`src/rtl/mips_pkg.sv`:
```
// mips_pkg: shared definitions for the MIPS multicycle controller, ALU and datapath.
// Holds opcode/funct constants, PC source encodings, the controller state enum,
// the control-word struct and the per-state control-word decode function.
package mips_pkg;

    localparam logic [5:0] OP_RTYPE = 6'd0;
    localparam logic [5:0] OP_LW    = 6'd35;
    localparam logic [5:0] OP_SW    = 6'd43;
    localparam logic [5:0] OP_BEQ   = 6'd4;
    localparam logic [5:0] OP_J     = 6'd2;
    localparam logic [5:0] OP_ADDI  = 6'd8;

    localparam logic [5:0] F_ADD = 6'd32;
    localparam logic [5:0] F_SUB = 6'd34;
    localparam logic [5:0] F_AND = 6'd36;
    localparam logic [5:0] F_OR  = 6'd37;
    localparam logic [5:0] F_SLT = 6'd42;

    localparam logic [1:0] PC_SRC_PLUS4  = 2'd0;
    localparam logic [1:0] PC_SRC_BRANCH = 2'd1;
    localparam logic [1:0] PC_SRC_JUMP   = 2'd2;

    typedef enum logic [3:0] {
        StIdle     = 4'd0,
        StFetch    = 4'd1,
        StDecode   = 4'd2,
        StExecR    = 4'd3,
        StExecAddr = 4'd4,
        StExecImm  = 4'd5,
        StExecBr   = 4'd6,
        StExecJ    = 4'd7,
        StMemRd    = 4'd8,
        StMemWr    = 4'd9,
        StWbAlu    = 4'd10,
        StWbMem    = 4'd11,
        StTrap     = 4'd12
    } state_e;

    // pc_cond marks the beq state: the PC load is qualified by the live zero flag.
    typedef struct packed {
        logic       pc_en;
        logic       pc_cond;
        logic [1:0] pc_src;
        logic       ir_write;
        logic       reg_write;
        logic       reg_dst;
        logic       mem_to_reg;
        logic       alu_src_b;
        logic [5:0] alu_func;
        logic       mem_read;
        logic       mem_write;
        logic       illegal;
    } ctrl_t;

    // Control word for a state, given the opcode/funct latched in DECODE.
    function automatic ctrl_t ctrl_for_state(state_e st, logic [5:0] op, logic [5:0] fn);
        ctrl_t c;
        c          = '0;
        c.alu_func = F_ADD;
        case (st)
            StFetch: begin
                c.ir_write = 1'b1;
                c.pc_en    = 1'b1;
                c.pc_src   = PC_SRC_PLUS4;
            end
            StExecR: c.alu_func = fn;
            StExecAddr, StExecImm: c.alu_src_b = 1'b1;
            StExecBr: begin
                c.alu_func = F_SUB;
                c.pc_src   = PC_SRC_BRANCH;
                c.pc_cond  = 1'b1;
            end
            StExecJ: begin
                c.pc_en  = 1'b1;
                c.pc_src = PC_SRC_JUMP;
            end
            StMemRd: begin
                c.mem_read  = 1'b1;
                c.alu_src_b = 1'b1;
            end
            StMemWr: begin
                c.mem_write = 1'b1;
                c.alu_src_b = 1'b1;
            end
            StWbAlu: begin
                c.reg_write = 1'b1;
                c.reg_dst   = (op == OP_RTYPE);
                c.alu_func  = (op == OP_RTYPE) ? fn : F_ADD;
            end
            StWbMem: begin
                c.reg_write  = 1'b1;
                c.mem_to_reg = 1'b1;
            end
            StTrap: c.illegal = 1'b1;
            default: ;
        endcase
        return c;
    endfunction

endpackage

```
`src/rtl/mips_multicycle_ctrl_if.sv`:
```
// mips_multicycle_ctrl_if: controller <-> datapath bundle.
// Inputs to the controller: opcode, funct (IR fields), zero, mem_ready, stall.
// Outputs from the controller: PC/IR/regfile/memory enables, mux selects, alu_func, illegal.
// master = controller side, slave = datapath side.
interface mips_multicycle_ctrl_if;

    logic [5:0] opcode;
    logic [5:0] funct;
    logic       zero;
    logic       mem_ready;
    logic       stall;

    logic       pc_en;
    logic [1:0] pc_src;
    logic       ir_write;
    logic       reg_write;
    logic       reg_dst;
    logic       mem_to_reg;
    logic       alu_src_b;
    logic [5:0] alu_func;
    logic       mem_read;
    logic       mem_write;
    logic       illegal;

    modport master (
        input  opcode, funct, zero, mem_ready, stall,
        output pc_en, pc_src, ir_write, reg_write, reg_dst, mem_to_reg, alu_src_b,
               alu_func, mem_read, mem_write, illegal
    );

    modport slave (
        output opcode, funct, zero, mem_ready, stall,
        input  pc_en, pc_src, ir_write, reg_write, reg_dst, mem_to_reg, alu_src_b,
               alu_func, mem_read, mem_write, illegal
    );

endinterface

```
`src/rtl/mips_decode.sv`:
```
// mips_decode: combinational opcode/funct decode.
// Ports: opcode, funct (in) -> exec_state (execute state to enter after DECODE),
//        legal (opcode, and funct for R-type, are supported).
import mips_pkg::*;

module mips_decode (
    input  logic [5:0] opcode,
    input  logic [5:0] funct,
    output state_e     exec_state,
    output logic       legal
);

    always_comb begin
        exec_state = StTrap;
        legal      = 1'b0;
        case (opcode)
            OP_RTYPE: begin
                exec_state = StExecR;
                case (funct)
                    F_ADD, F_SUB, F_AND, F_OR, F_SLT: legal = 1'b1;
                    default:                          legal = 1'b0;
                endcase
            end
            OP_LW, OP_SW: begin
                exec_state = StExecAddr;
                legal      = 1'b1;
            end
            OP_ADDI: begin
                exec_state = StExecImm;
                legal      = 1'b1;
            end
            OP_BEQ: begin
                exec_state = StExecBr;
                legal      = 1'b1;
            end
            OP_J: begin
                exec_state = StExecJ;
                legal      = 1'b1;
            end
            default: ;
        endcase
    end

endmodule

```
`src/rtl/mips_multicycle_ctrl.sv`:
```
// mips_multicycle_ctrl: Moore FSM sequencing fetch/decode/execute/memory/write-back
// for the multicycle MIPS datapath, plus retired-instruction and cycle counters.
// Ports: clk, rst (async, active-high); bus (master modport: IR fields, zero,
//        mem_ready, stall in; datapath controls out); state (debug encoding);
//        instr_count, cycle_count (CNT_W-bit, wrapping).
import mips_pkg::*;

module mips_multicycle_ctrl #(
    parameter int unsigned CNT_W = 32
) (
    input  logic                  clk,
    input  logic                  rst,
    mips_multicycle_ctrl_if.master bus,
    output logic [3:0]            state,
    output logic [CNT_W-1:0]      instr_count,
    output logic [CNT_W-1:0]      cycle_count
);

    state_e           state_q, state_d;
    state_e           dec_state;
    logic             dec_legal;
    logic [5:0]       op_q, op_d;
    logic [5:0]       funct_q, funct_d;
    ctrl_t            ctrl_q, ctrl_d;
    logic [CNT_W-1:0] instr_cnt_q, instr_cnt_d;
    logic [CNT_W-1:0] cycle_cnt_q, cycle_cnt_d;

    mips_decode u_decode (
        .opcode     (bus.opcode),
        .funct      (bus.funct),
        .exec_state (dec_state),
        .legal      (dec_legal)
    );

    always_comb begin
        state_d     = state_q;
        op_d        = op_q;
        funct_d     = funct_q;
        instr_cnt_d = instr_cnt_q;
        cycle_cnt_d = cycle_cnt_q;
        if (!bus.stall) begin
            cycle_cnt_d = cycle_cnt_q + CNT_W'(1);
            case (state_q)
                StIdle:   state_d = StFetch;
                StFetch:  state_d = StDecode;
                StDecode: begin
                    state_d = dec_legal ? dec_state : StTrap;
                    op_d    = bus.opcode;
                    funct_d = bus.funct;
                end
                StExecR, StExecImm: state_d = StWbAlu;
                StExecAddr: state_d = (op_q == OP_LW) ? StMemRd : StMemWr;
                StMemRd: if (bus.mem_ready) state_d = StWbMem;
                StMemWr: if (bus.mem_ready) state_d = StFetch;
                StExecBr, StExecJ, StWbAlu, StWbMem: state_d = StFetch;
                default: state_d = StTrap;
            endcase
            // Every entry to FETCH except the one out of IDLE retires an instruction.
            if (state_d == StFetch && state_q != StIdle) begin
                instr_cnt_d = instr_cnt_q + CNT_W'(1);
            end
        end
        // Control word is registered from the next state so outputs come straight off flops.
        ctrl_d = ctrl_for_state(state_d, op_d, funct_d);
    end

    always_ff @(posedge clk or posedge rst) begin
        if (rst) begin
            state_q     <= StIdle;
            op_q        <= OP_RTYPE;
            funct_q     <= F_ADD;
            ctrl_q      <= ctrl_for_state(StIdle, OP_RTYPE, F_ADD);
            instr_cnt_q <= '0;
            cycle_cnt_q <= '0;
        end else begin
            state_q     <= state_d;
            op_q        <= op_d;
            funct_q     <= funct_d;
            ctrl_q      <= ctrl_d;
            instr_cnt_q <= instr_cnt_d;
            cycle_cnt_q <= cycle_cnt_d;
        end
    end

    // Stall suppresses every state-changing strobe; mem_read is left alone so a
    // pending read keeps its request up.
    assign bus.pc_en      = (ctrl_q.pc_en | (ctrl_q.pc_cond & bus.zero)) & ~bus.stall;
    assign bus.ir_write   = ctrl_q.ir_write & ~bus.stall;
    assign bus.reg_write  = ctrl_q.reg_write & ~bus.stall;
    assign bus.mem_write  = ctrl_q.mem_write & ~bus.stall;
    assign bus.mem_read   = ctrl_q.mem_read;
    assign bus.pc_src     = ctrl_q.pc_src;
    assign bus.reg_dst    = ctrl_q.reg_dst;
    assign bus.mem_to_reg = ctrl_q.mem_to_reg;
    assign bus.alu_src_b  = ctrl_q.alu_src_b;
    assign bus.alu_func   = ctrl_q.alu_func;
    assign bus.illegal    = ctrl_q.illegal;

    assign state       = state_q;
    assign instr_count = instr_cnt_q;
    assign cycle_count = cycle_cnt_q;

endmodule
```
`src/flat_wrapper.sv`:
```
// flat-port wrapper written by rule: the top's interface ports become plain ports
module mips_multicycle_ctrl_flat 
#(
    parameter int unsigned CNT_W = 32
)
  (clk, rst, state, instr_count, cycle_count, bus_opcode, bus_funct, bus_zero, bus_mem_ready, bus_stall, bus_pc_en, bus_pc_src, bus_ir_write, bus_reg_write, bus_reg_dst, bus_mem_to_reg, bus_alu_src_b, bus_alu_func, bus_mem_read, bus_mem_write, bus_illegal);
  mips_multicycle_ctrl_if bus_i ();
  input  logic clk;
  input  logic rst;
  output logic [3:0] state;
  output logic [CNT_W-1:0] instr_count;
  output logic [CNT_W-1:0] cycle_count;
  input wire logic [$bits(bus_i.opcode)-1:0] bus_opcode;
  input wire logic [$bits(bus_i.funct)-1:0] bus_funct;
  input wire logic [$bits(bus_i.zero)-1:0] bus_zero;
  input wire logic [$bits(bus_i.mem_ready)-1:0] bus_mem_ready;
  input wire logic [$bits(bus_i.stall)-1:0] bus_stall;
  output wire logic [$bits(bus_i.pc_en)-1:0] bus_pc_en;
  output wire logic [$bits(bus_i.pc_src)-1:0] bus_pc_src;
  output wire logic [$bits(bus_i.ir_write)-1:0] bus_ir_write;
  output wire logic [$bits(bus_i.reg_write)-1:0] bus_reg_write;
  output wire logic [$bits(bus_i.reg_dst)-1:0] bus_reg_dst;
  output wire logic [$bits(bus_i.mem_to_reg)-1:0] bus_mem_to_reg;
  output wire logic [$bits(bus_i.alu_src_b)-1:0] bus_alu_src_b;
  output wire logic [$bits(bus_i.alu_func)-1:0] bus_alu_func;
  output wire logic [$bits(bus_i.mem_read)-1:0] bus_mem_read;
  output wire logic [$bits(bus_i.mem_write)-1:0] bus_mem_write;
  output wire logic [$bits(bus_i.illegal)-1:0] bus_illegal;
  assign bus_i.opcode = bus_opcode;
  assign bus_i.funct = bus_funct;
  assign bus_i.zero = bus_zero;
  assign bus_i.mem_ready = bus_mem_ready;
  assign bus_i.stall = bus_stall;
  assign bus_pc_en = bus_i.pc_en;
  assign bus_pc_src = bus_i.pc_src;
  assign bus_ir_write = bus_i.ir_write;
  assign bus_reg_write = bus_i.reg_write;
  assign bus_reg_dst = bus_i.reg_dst;
  assign bus_mem_to_reg = bus_i.mem_to_reg;
  assign bus_alu_src_b = bus_i.alu_src_b;
  assign bus_alu_func = bus_i.alu_func;
  assign bus_mem_read = bus_i.mem_read;
  assign bus_mem_write = bus_i.mem_write;
  assign bus_illegal = bus_i.illegal;
  mips_multicycle_ctrl #(.CNT_W(CNT_W)) u_core (.clk(clk), .rst(rst), .bus(bus_i), .state(state), .instr_count(instr_count), .cycle_count(cycle_count));
endmodule
```
`config.mk`:
```
export PLATFORM = asap7
export DESIGN_NAME = mips_multicycle_ctrl_flat
export DESIGN_NICKNAME = d
export VERILOG_FILES = /design/src/rtl/mips_pkg.sv /design/src/rtl/mips_multicycle_ctrl_if.sv /design/src/rtl/mips_decode.sv /design/src/rtl/mips_multicycle_ctrl.sv /design/src/flat_wrapper.sv
export SDC_FILE = /design/constraint.sdc
export NUM_CORES = 1
export LEC_CHECK = 0
export ABC_CLOCK_PERIOD_IN_PS = 863
export BUFFER_PORTS_ARGS = -buffer_cell BUFx2_ASAP7_75t_R
export CORE_MARGIN = 3
export CORE_UTILIZATION = 52
export CORNER = BC
export CTS_CLUSTER_DIAMETER = 25
export DETAILED_ROUTE_END_ITERATION = 12
export HOLD_SLACK_MARGIN = 3.0
export PLACE_DENSITY_LB_ADDON = 0.25
export SLEW_MARGIN = 20
export SYNTH_ARGS = -nofsm -noshare
export SYNTH_HDL_FRONTEND = slang
export SYNTH_SLANG_ARGS = --single-unit
```
`constraint.sdc`:
```
# times in ps, capacitances in fF
create_clock -name clk -period 863 [get_ports clk]
set_input_delay 43.15 -clock clk [delete_from_list [all_inputs] [get_ports clk]]
set_output_delay 43.15 -clock clk [all_outputs]
set_load 1 [all_outputs]
```
# ---- After elaboration in Yosys (flattened, before gate mapping)
# Cells that the tools add are included.
dict set report classes {
  addsub 2
  eq_ne 34
  n_mux 27
  bitwise 7
  n_reduce_logical 14
}
# operator n
set op_table {}
lappend op_table {{$add A32 B1 Y32 const B} 2}
lappend op_table {{$eq A6 B6 Y1 const B} 8}
lappend op_table {{$eq A4 B4 Y1 const B} 9}
lappend op_table {{$eq A4 B3 Y1 const B} 8}
lappend op_table {{$mux W6} 5}
lappend op_table {{$pmux W4 S7} 1}
lappend op_table {{$mux W4} 5}
lappend op_table {{$pmux W4 S5} 1}
lappend op_table {{$pmux W6 S3} 1}
lappend op_table {{$reduce_or A5 Y1} 3}
lappend op_table {{$eq A4 B1 Y1 const B} 3}
lappend op_table {{$eq A4 B2 Y1 const B} 3}
lappend op_table {{$logic_not A6 Y1} 2}
lappend op_table {{$mux W1} 12}
lappend op_table {{$reduce_or A2 Y1} 4}
lappend op_table {{$eq A6 B2 Y1 const B} 1}
lappend op_table {{$eq A6 B3 Y1 const B} 1}
lappend op_table {{$eq A6 B4 Y1 const B} 1}
lappend op_table {{$and A1 B1 Y1} 5}
lappend op_table {{$logic_not A4 Y1} 1}
lappend op_table {{$pmux W2 S2} 1}
lappend op_table {{$reduce_bool A4 Y1} 1}
lappend op_table {{$reduce_or A4 Y1} 1}
lappend op_table {{$pmux W1 S2} 1}
lappend op_table {{other kinds (4)} 4}
dict set report totals {
  regBits 98
  output_inout_bits 85
  wordCells 101
}

# ---- Logic depth before layout (Yosys ltp)
# Gate-level depths: netlist (run 1).
dict set report depth {
  ltp_word 11
  mapped_depth 10
  depth_no_buf 8
}

# ---- Hierarchy
# Synthesis (run 1) repeated with hierarchy kept, for this count alone.
dict set report hier_totals {
  cells_unflattened 473
  hier_area_um2 71.617
}
# mod n_inst cells_per_inst area_each_um2 seq_area_each_um2
set by_module_without_submodules {}
lappend by_module_without_submodules {mips_multicycle_ctrl 1 452 69.386 36.771}
lappend by_module_without_submodules {mips_decode 1 21 2.231 0.000}

# ---- Least setup slack after synthesis (run 1)
# No wires, ideal clock.
dict set report synth_path {
  path_kind {input to register}
  start {in bus_stall}
  end {reg u_core.cycle_cnt_q[31], in the netlist u_core.cycle_count[31]}
  setup_ps 15.3
  arrival_time_ps 279.2
  slack_ps 568.4
  stages 8
  n_path_buf 1
  path_cell_list {BUFx6f > OR5x1 > OR3x2 > OR5x1 > OR5x1 > OR4x1 > NOR2x1 > XNOR2x1}
}
# item line
set synth_lines {}
lappend synth_lines {{from (decl)} flat_wrapper.sv:17} ;# input wire logic [$bits(bus_i.stall)-1:0] bus_stall;
lappend synth_lines {{to (signal assigned)} mips_multicycle_ctrl.sv:81} ;# cycle_cnt_q <= cycle_cnt_d;
lappend synth_lines {{to (decl)} mips_multicycle_ctrl.sv:26} ;# logic [CNT_W-1:0] cycle_cnt_q, cycle_cnt_d;

==> results.md, run 1 <==
* Via count at 4,974
* Worst hold margin at ~9.7 ps
* CORE AREA at roughly 140 um2
* Reg-to-reg critical path startpoint: u_core.state[1]
* Endpoint class of the critical path: register
* Area growth syn-to-layout at 19.30%
* Max-cap violations at 0
* Top cells by count, synth: DFFASRHQNx1, INVx1, XNOR2x2, OR3x1
* Slew Viols, Final at 0
* Finished Layout Cells at roughly 760
* Final Cycle Share at 0.3936
* Post-CTS Setup Bufs at 0
* CP Data Arrival Time at between 300 and 400 ps
* Placed Area at ~86 um2
* Number of global-route vias before repair at 4,552
* FF-to-FF End: u_core.bus.alu_func[1]
* Time the worst path needs with I/O delays and setup at 339.7 ps
* NumNets Final at just under 700
* Drt total wl at 1.526 mm
* Yosys cell types at 32
* WS Path Type: register to register
* Synth Cell Area at 73.21 um2
* Starting Density at 0.5332
* Status: finished clean
* Synth area leaders: DFFASRHQNx1, XNOR2x2, INVx1, OR3x1, OR5x1
* Fillers at around 740
* Initial DRC count at 139
* Worst-path clk slew at between 15 and 20 ps
* Clk_skew at approximately 3.6 ps
* Startpoint Class: register
* Mapped Cells at between 400 and 500
* # DRC at 0
* Hold Path Stages at 2
* Least-Margin Pin Slew at 159.0 ps
* Total CTS buffers at 9
* Post-DRT Antenna Nets at 0
* Post-DP HPWL at 1.218 mm
* Total Routing Usage GR at 0.05790
* Req. time, crit path at about 900 ps
* Final Cell Area at roughly 87 um2
* Sink Count at between 90 and 100
* Max-slew headroom at 0.5031
* Critical path peak fanout at 24
* CTS tree: done
* Worst R2R Setup Slack at between 500 and 600 ps
* Via-to-Cell Ratio at around 6.5
* Avg Cell Area, Syn at 0.1503 um2
* Synth Warn # at 1
* Worst-case reg-to-reg path depth at 6
* Xor/xnor cell area share of the yosys netlist at 0.1185
* Rows at 43
* Grt total ovfl at 0
* Final hold vios at 0
* Unrepaired setup endpoints after global routing: false
* H-tree levels at 3
* Worst VDD drop at ~2.7 mV
* Largest area contributor in the netlist: DFFASRHQNx1
* Worst hold path class: input pin to register
* Root Driver: BUFx4
* Port Buf Inserts at between 100 and 150
* Die area at 319.2 um2
* Worst hold start: bus_funct[3]
* Main combinational cell family by area after synthesis: simple AND/OR/NAND/NOR gates
* Pwr dens at 6596 mW/mm2
* Fin Setup TNS at 0 ps
* Share of layout cells above drive strength 1 at 0.3417
* Die outline height at 17.87 um
* Synth Register Bits at slightly below 100
* Hold_buf cts at 0
* Static leakage at around 0.042 uW
* Synth top area share at 0.5023
* GP Congestion at ~0.56
* Synthesized-area fraction occupied by and/or/nand/nor cells at 0.2067
* Post-DR wirelength/cell at between 2 and 2.5 um
* Setup violations, final at 0
* I/O pin count at roughly 100
* Placed instance count at 747
* Die width at 17.87 um
* Global-route wire length before repair at ~2.4 mm
* Compound-gate portion of the synthesized area at 0.08942
* Clock Tree Buf Depth at 2
* Largest net degree at the start of global routing at 55
* Worst-skew pair later-pin latency at between 40 and 50 ps
* Area share of fa/ha/maj cells after synthesis at 0
* Top_reg_cell synth: DFFASRHQNx1
* CTS resizes at 0
* Sequential-to-total area share from yosys stat at 0.5023
* Most frequent cell after synthesis: DFFASRHQNx1
* Ant diodes at 0
* Max Freq at 2944 MHz
* Worst Hold Path EP: u_core.funct_q[3]
* Drt first pass iters at 4
* Asr flop ratio synth at 1.000
==> report_power, final <==
part	internal (uW)	leakage, uW	switching (uW)	total (uW)
Combinational	117	0.0292	109	225
Sequential	208	0.0113	40.6	248
Clock	49.4	0.00145	53.3	103
==> metal layers <==
layer / global-route usage / share of wire / wire [um] / up-vias
M1: - / - / - / 1843
M2: 0.1189 / 0.35 / 537 / 2762
M3: 0.1142 / 0.49 / 743 / 285
M4: 0.02515 / 0.11 / 162 / 84
M5: 0.02580 / 0.054 / 82 / 0
M6: 0 / 0 / 0 / 0
M7: 0 / 0 / 0 / -
==> worst max path at each step <==
stage	slack, ps	end	startpoint
6_report	523	u_core.bus.alu_func[1]	u_core.state[1]
5_1_grt	520	u_core.bus.alu_func[1]	u_core.state[1]
4_1_cts	532	u_core.bus.alu_func[1]	u_core.state[1]
3_5_place_dp	521	u_core.bus.alu_func[1]	bus_stall
3_3_place_gp	526	u_core.bus.alu_func[1]	bus_stall
2_1_floorplan	565	u_core.bus.alu_func[5]	rst
==> stage by stage <==
stage	total power, uW	utilization	worst slack, ps
floorplan	427.5	-	565.0
global placement	476.7	0.6230	526.0
detailed placement	479.2	0.6230	521.4
CTS	580.0	0.6361	532.1
global route	598.0	0.6361	519.6
finish	576.1	0.6361	523.3
==> kinds of logic (layout without fill, tap and decap cells) <==
logic type / Yosys count / after routing
AOI/OAI and AO/OA: 56 / 56
xor gates and xnor gates: 54 / 54
buffers and inverters: 120 / 213
DFF: 97 / 97
other: 1 / 97
and+or+nand+nor: 159 / 159
==> layout make-up <==
| cell class | count | area, um2 | share of cell area |
|---|---|---|---|
| flip-flops and latches | 97 | 36.77 | 0.4210 |
| multi-input cells | 269 | 30.36 | 0.3476 |
| repair buffers | 102 | 7.450 | 0.08531 |
| tie cells | 97 | 4.243 | 0.04858 |
| inverters | 96 | 4.214 | 0.04825 |
| well taps | 86 | 2.508 | 0.02871 |
| clock buffers | 14 | 1.706 | 0.01953 |
| clock inverters | 1 | 0.08748 | 0.001002 |
==> critical path, stage by stage (launching register included) <==
cell and delay (ps):
DFFASRHQNx1 72, INVx1 31, AND5x1 90, OA21x2 34
AND4x1 25, AND4x1 36, AO211x2 25
==> layout by cell type, fill, tap and decap left out, drive strengths merged, types with 3 or more instances in the layout <==
master,count
TIEHI,97
NOR2,22
OR2,19
BUF,116
XNOR2,53
INV,97
NAND2,9
DFFASRHQN,97
OR5,19
AND3,8
AND2,18
AND4,8
AOI21,3
NOR3,3
OAI21,12
OA211,5
OR4,18
OR3,33
OA21,11
AO21,17
(Power assumes the default switching activity.)
==> run 2: changes to the inputs <==
ABC_AREA = 1   (was default)
ABC_CLOCK_PERIOD_IN_PS = 300   (was 863)
clock period = 300 ps   (was 863 ps; I/O delays follow)
==> run 2 against run 1 <==
Against the previous run:
- non-clock buffer count up 27
- wire length up 8.6%
- synthesized cell count up 26%
- combinational power rose to 3.8 times the previous value
- register-to-register slack worse by 510 ps
- via count up 11%
- cell area up 14%
- critical path type unchanged
==> results.md, run 2 <==
* Worst-case reg-to-reg path depth at 11 (+5)
* Total CTS buffers at 9 (unchanged)
* Largest area contributor in the netlist: DFFASRHQNx1
* Endpoint class of the critical path: register
* Worst hold path class: input pin to register
* Top cells by count, synth: INVx1, DFFASRHQNx1, NOR2x1, NAND2x1, XOR2x2
* Via count at 5,518 (+11%)
* Sequential power share at 0.391 (-0.040)
* Finished Layout Cells at 924 (+21%)
* Pwr dens at 18,350 mW/mm2 (+180%)
* Clock Tree Buf Depth at 2 (unchanged)
* Initial DRC count at 148 (+6.5%)
* Sw frac at 0.4162 (+0.06460)
* Worst hold margin at 6.660 ps (-3.029 ps)
* Total design power at 1835 uW (+220%)
* Setup violations, final at 0 (unchanged)
* Most frequent cell after synthesis: INVx1
* Max-cap violations at 0 (unchanged)
* Critical path peak fanout at 9 (-63%)
* # DRC at 0 (unchanged)
* Req. time, crit path at 338 ps (-560 ps)
* I/O pin count at 102 (unchanged)
* Critical path buffer and inverter count at 2 (+1)
* Max-slew headroom at 0.5560 (+0.05296)
* Drt first pass iters at 3 (-1)
* Register area at 36.77 um2 (unchanged)
* Number of global-route vias before repair at 5,246 (+15%)
* Avg Cell Area, Syn at 0.1371 um2 (-8.8%)
* WS Path Type: register to register
* Combinational fraction of design power at 0.470 (+0.079)
* Placed instance count at 890 (+19%)
* Commonest non-fill, non-tap cell in the layout: BUFx2
* Commonest cells after routing, fill and taps aside: BUFx2, INVx1, DFFASRHQNx1, TIEHIx1, NOR2x1
* CORE AREA at 157.6 um2 (+15%)
* Top_reg_cell synth: DFFASRHQNx1
* Die outline height at 18.72 um (+4.8%)
* NumNets Final at 845 (+23%)
* Grt total ovfl at 0 (unchanged)
* Drt total wl at 1.657 mm (+8.6%)
* Worst Hold Path EP: u_core.funct_q[2]
* H-tree levels at 3 (unchanged)
* Worst VDD drop at 3.660 mV (+34%)
* Die area at 350.5 um2 (+9.8%)
* Worst hold start: bus_funct[2]
* Share of layout cells above drive strength 1 at 0.3005 (-0.04124)
* Hold Path Stages at 5 (+3)
* Time the worst path needs with I/O delays and setup at 287.9 ps (-51.77 ps)
* CP Data Arrival Time at 326 ps (-49 ps)
* Clock power frac at 0.138 (-0.040)
* Startpoint Class: register
* Sequential-to-total area share from yosys stat at 0.4369 (-0.06535)
* Rows at 46 (+7.0%)
* Slowest stage cell, crit path: DFFASRHQNx1
* GP Congestion at 0.5631 (+0.75%)
* Mapped Cells at 614 (+26%)
* Via-to-Cell Ratio at 5.972 (-8.5%)
* Area growth syn-to-layout at 18.81%
* Int Pwr at 1071 uW (+190%)
* Synth area leaders: DFFASRHQNx1, XOR2x2, NOR2x1, NAND2x1, INVx1
* Asr flop ratio synth at 1.000 (unchanged)
* Slew Viols, Final at 0 (unchanged)
* Largest net degree at the start of global routing at 49 (-11%)
* Post-DP HPWL at 1.357 mm (+11%)
* Crit path cell chain: NAND2x2, NOR2x2, NAND2x2, INVx2, NAND2x2, OAI21x1, NOR2x1, AND3x1, BUFx3, NAND2x1, XOR2x2
* Root Driver: BUFx4
* Fin Setup TNS at 0 ps (unchanged)
* Worst R2R Setup Slack at 12 ps (-511 ps)
* Worst-skew pair later-pin latency at 51 ps (+2 ps)
* Yosys cell types at 33 (+3.1%)
* Static leakage at 0.05199 uW (+24%)
* Status: finished clean
* Post-DR wirelength/cell at 1.793 um (-10%)
* Starting Density at 0.5340 (+0.0007681)
* FF-to-FF End: u_core.instr_count[7]
* Synth top area share at 0.4369 (-0.06535)
* Reg-to-reg critical path startpoint: u_core.state[3]
* Synth Register Bits at 97 (unchanged)
* Worst-path clk slew at 21 ps (about the same)
* Least-Margin Pin Slew at 142.1 ps (-16.95 ps)
* Synth Cell Area at 84.16 um2 (+15%)
* Final hold vios at 0 (unchanged)
* Port Buf Inserts at 101 (unchanged)
* Crit path max-delay family: simple AND/OR/NAND/NOR gates
* Critical Path Most Common Cell: NAND2x2
* Sink Count at 97 (unchanged)
* Synth Warn # at 1 (unchanged)
* Psw at 763.6 uW (+280%)
* Post-CTS Setup Bufs at 0 (unchanged)
* Unrepaired setup endpoints after global routing: false
* Die width at 18.72 um (+4.8%)
* Fillers at 858 (+16%)
* CTS tree: done
* Final Cycle Share at 0.9597 (+0.5661)
* Total Routing Usage GR at 0.05830 (+0.0003995)
* Global-route wire length before repair at 2.637 mm (+10%)
* Area of the multi-input gates at 39.61 um2 (+30%)
* Max Freq at 3473 MHz (+18%)
* Worst stage delay on the critical path at 65 ps (-25 ps)
* Ant diodes at 0 (unchanged)
* Clk_skew at 4.432 ps (+0.8047 ps)
* Post-DRT Antenna Nets at 0 (unchanged)
* Post-layout util at 0.6344 (-0.001671)
-- run 2: cell types whose count changed after synthesis, moves of 22 or more --
cell     change
XNOR2x2     -52
NOR2x1      +60
INVx1       +22
NAND2x1     +65
OR3x1       -32
AND3x1      +26
XOR2x2      +52
-- run 2: power by group through the flow --
stage          Sequential (uW)  Clock, uW  Combinational (uW)
2_1_floorplan              700          0                 736
3_3_place_gp               729          0                 855
3_5_place_dp               731          0                 864
4_1_cts                    718        258                 873
5_1_grt                    727        274                 913
6_report                   718        254                 863
-- run 2: worst max-delay path by stage --
stage	cells past startpoint	from	to
finish	11	u_core.state[3]	u_core.instr_count[7]
global route	11	u_core.state[3]	u_core.instr_count[1]
global placement	11	u_core.state[3]	u_core.instr_count[1]
CTS	11	u_core.state[3]	u_core.instr_count[1]
floorplan	1	rst	u_core.bus.alu_func[5]
detailed placement	11	u_core.state[3]	u_core.instr_count[1]
-- run 2: kinds of logic (layout without fill, tap and decap cells) --
logic type,count (synthesis),in the layout,share of synthesized area
AOI/OAI and AO/OA,73,73,0.08974
xor gates and xnor gates,54,54,0.1031
buffers and inverters,146,268,0.09182
DFF,97,97,0.4369
other,1,97,0.0005198
and+or+nand+nor,243,243,0.2779
-- run 2: final cells by class --
cell class,count,share of cell area
Multi-Input combinational cell,370,0.3962
Sequential cell,97,0.3677
Timing Repair Buffer,129,0.09711
Inverter,124,0.05556
Tie cell,97,0.04243
Tap cell,92,0.02683
Clock buffer,11,0.01064
Clock inverter,4,0.003500
-- run 2: tightest hold or removal path, cell delays in order --
cell and delay, ps:
BUFx2 11, BUFx2 15, NAND2x1 9, OA21x2 13
INVx1 7
-- run 2: metrics by stage --
step | setup slack (ps) | cell area (um2)
2_1_floorplan | 30.14 | 88.35
3_3_place_gp | 21.81 | 97.19
3_5_place_dp | 17.61 | 97.19
4_1_cts | 14.97 | 99.92
5_1_grt | 4.882 | 99.99
6_report | 12.10 | 99.99
-- run 2: routing by layer --
layer | wire (um) | vias up | track usage
M7 | 0 | - | 0
M6 | 0 | 0 | 0
M5 | 71 | 0 | 0.02037
M4 | 207 | 65 | 0.03156
M3 | 789 | 290 | 0.1140
M2 | 589 | 2988 | 0.1195
M1 | - | 2175 | -
-- run 2: repair_timing --
item / 4_1_cts / 5_1_grt
hold buffers: 18 / 1
gates resized for setup: 0 / 0
endpoints found under the hold margin: 49 / 1
==> run 3: changes to the inputs <==
ABC_AREA = default   (was 1)
CORE_UTILIZATION = 51   (was 52)
==> run 3 against run 2 <==
Against the previous run:
- wire length decreased by 5.7%
- die area is 7.8% lower
- non-clock buffer count rose by 9
- sequential share of layout area rose by 4.0 points
- combinational power decreased by 18%
- count of clock-buffer cells in the layout is 1 higher
- utilization is 1.6 points higher
- register-to-register slack improved by 4 ps
- setup slack improved by 4.1 ps
- critical endpoint is now u_core.instr_count[28]
- largest cell class is now sequential cells
==> results.md, run 3 (synthesis gave the netlist of run 1 again) <==
* Grt total ovfl at 0 (unchanged)
* Worst VDD drop at 7.604 mV (+110%)
* Post-DR wirelength/cell at 1.960 um (+9.3%)
* Least-Margin Pin Slew at 154.7 ps (+12.65 ps)
* Port Buf Inserts at 101 (unchanged)
* Int Pwr at 1080 uW (+0.79%)
* Clk_skew at 2.852 ps (-1.580 ps)
* Rows at 43 (-6.5%)
* Via-to-Cell Ratio at 6.343 (+6.2%)
* Max-cap violations at 0 (unchanged)
* Largest net degree at the start of global routing at 42 (-14%)
* Final hold vios at 0 (unchanged)
* Placed instance count at 760 (-15%)
* M4 wire len at 184 um (-11%)
* CTS tree: done
* # DRC at 0 (unchanged)
* Hold Path Stages at 4 (-1)
* Req. time, crit path at 336 ps (-2 ps)
* Worst hold path class: input pin to register
* Worst-path clk slew at 20 ps (about the same)
* Via count at 5,055 (-8.4%)
* Wire length on M2 at 550 um (-6.6%)
* Sink Count at 97 (unchanged)
* H-tree levels at 3 (unchanged)
* Setup violations, final at 0 (unchanged)
* GP Congestion at 0.5811 (+3.2%)
* Fin Setup TNS at 0 ps (unchanged)
* Worst-case reg-to-reg path depth at 7 (-4)
* Number of global-route vias before repair at 4,678 (-11%)
* Area growth syn-to-layout at 23.04%
* WS Path Type: register to register
* Die area at 323.3 um2 (-7.8%)
* Sw frac at 0.3537 (-0.06244)
* Unrepaired setup endpoints after global routing: false
* Clock power frac at 0.165 (+0.027)
* Critical path peak fanout at 11 (+2)
* Endpoint class of the critical path: register
* Drt first pass iters at 4 (+1)
* Initial DRC count at 82 (-45%)
* Commonest cells after routing, fill and taps aside: BUFx2, DFFASRHQNx1, TIEHIx1, INVx1, XNOR2x2
* Final Cycle Share at 0.9459 (-0.01379)
* Time the worst path needs with I/O delays and setup at 283.8 ps (-4.137 ps)
* Static leakage at 0.04428 uW (-15%)
* CP Data Arrival Time at 319 ps (-6 ps)
* Share of layout cells above drive strength 1 at 0.3741 (+0.07364)
* Finished Layout Cells at 797 (-14%)
* NumNets Final at 725 (-14%)
* Worst-skew pair later-pin latency at 48 ps (-2 ps)
* Die outline height at 17.98 um (-4.0%)
* Pwr dens at 18,550 mW/mm2 (+1.1%)
* Starting Density at 0.5284 (-0.005594)
* Startpoint Class: register
* Post-DRT Antenna Nets at 0 (unchanged)
* Global-route wire length before repair at 2.403 mm (-8.9%)
* Clock Tree Buf Depth at 2 (unchanged)
* CTS resizes at 0 (unchanged)
* M3 Wirelength at 745 um (-5.6%)
* Psw at 590.9 uW (-23%)
* Commonest non-fill, non-tap cell in the layout: BUFx2
* Root Driver: BUFx4
* Ant diodes at 0 (unchanged)
* Die width at 17.98 um (-4.0%)
* Total design power at 1671 uW (-8.9%)
* Total Routing Usage GR at 0.05767 (-0.0006341)
* CORE AREA at 138.6 um2 (-12%)
* Max-slew headroom at 0.5165 (-0.03953)
* Combinational fraction of design power at 0.422 (-0.048)
* Total CTS buffers at 9 (unchanged)
* Slew Viols, Final at 0 (unchanged)
* Post-DP HPWL at 1.247 mm (-8.1%)
* Drt total wl at 1.562 mm (-5.7%)
* Max Freq at 3524 MHz (+1.5%)
* I/O pin count at 102 (unchanged)
* Sequential power share at 0.414 (+0.023)
* Status: finished clean
run 3: area by class of cell:
cell class                      instances  area, um2
Inverter                               96      4.214
Tap cell                               86      2.508
Multi-Input combinational cell        269      30.36
Fill cell                             741      48.48
Sequential cell                        97      36.77
Clock inverter                          2     0.1604
Clock buffer                           12      1.443
Timing Repair Buffer                  138      10.38
Tie cell                               97      4.243
run 3: what timing repair did:
item,in CTS,in global routing
endpoints found under the setup margin,0,0
hold buffers,21,2
hold endpoints to repair,44,6
setup buffers,0,0
run 3: per-layer routing:
| layer | share of wire | GRT usage |
|---|---|---|
| M5 | 0.052 | 0.02375 |
| M2 | 0.35 | 0.1211 |
| M6 | 0 | 0 |
| M7 | 0 | 0 |
| M3 | 0.48 | 0.1117 |
| M4 | 0.12 | 0.02630 |
run 3: final timing paths:
path,start,endpoint,slack [ps]
worst min-delay path,bus_funct[4],u_core.funct_q[4],6
min in group asynchronous,rst,u_core.cycle_count[30],12
worst max-delay path,u_core.state[3],u_core.instr_count[28],16
worst min register to register,u_core.cycle_count[31],u_core.cycle_count[31],40
max in group asynchronous,rst,u_core.instr_count[5],190
worst max register to register,u_core.state[3],u_core.instr_count[28],16
run 3: metrics by stage:
step                      setup slack [ps]  hold WS (ps)  area [um2]  utilization
after floorplan                      13.76         17.92       77.41            -
after detailed placement             23.65         34.63       86.79       0.6264
after global routing                 12.74         3.857       90.08       0.6501
final                                16.24         5.939       90.08       0.6501
after CTS                            19.87         3.213       89.93       0.6491
after global placement               26.40         34.34       86.79       0.6264
run 3: critical path, stage by stage (launching register included):
cell and delay, ps:
DFFASRHQNx1 55, BUFx3 25, AND4x1 19, OA31x2 23, OR4x1 28, OR5x1 56, OR5x1 40, XNOR2x2 22
run 3: power groups by stage:
stage	registers, uW	clock network [uW]	logic [uW]
after floorplan	690	0	539
after global placement	701	0	696
after detailed placement	704	0	702
after CTS	691	279	711
after global routing	699	293	743
final	691	275	704
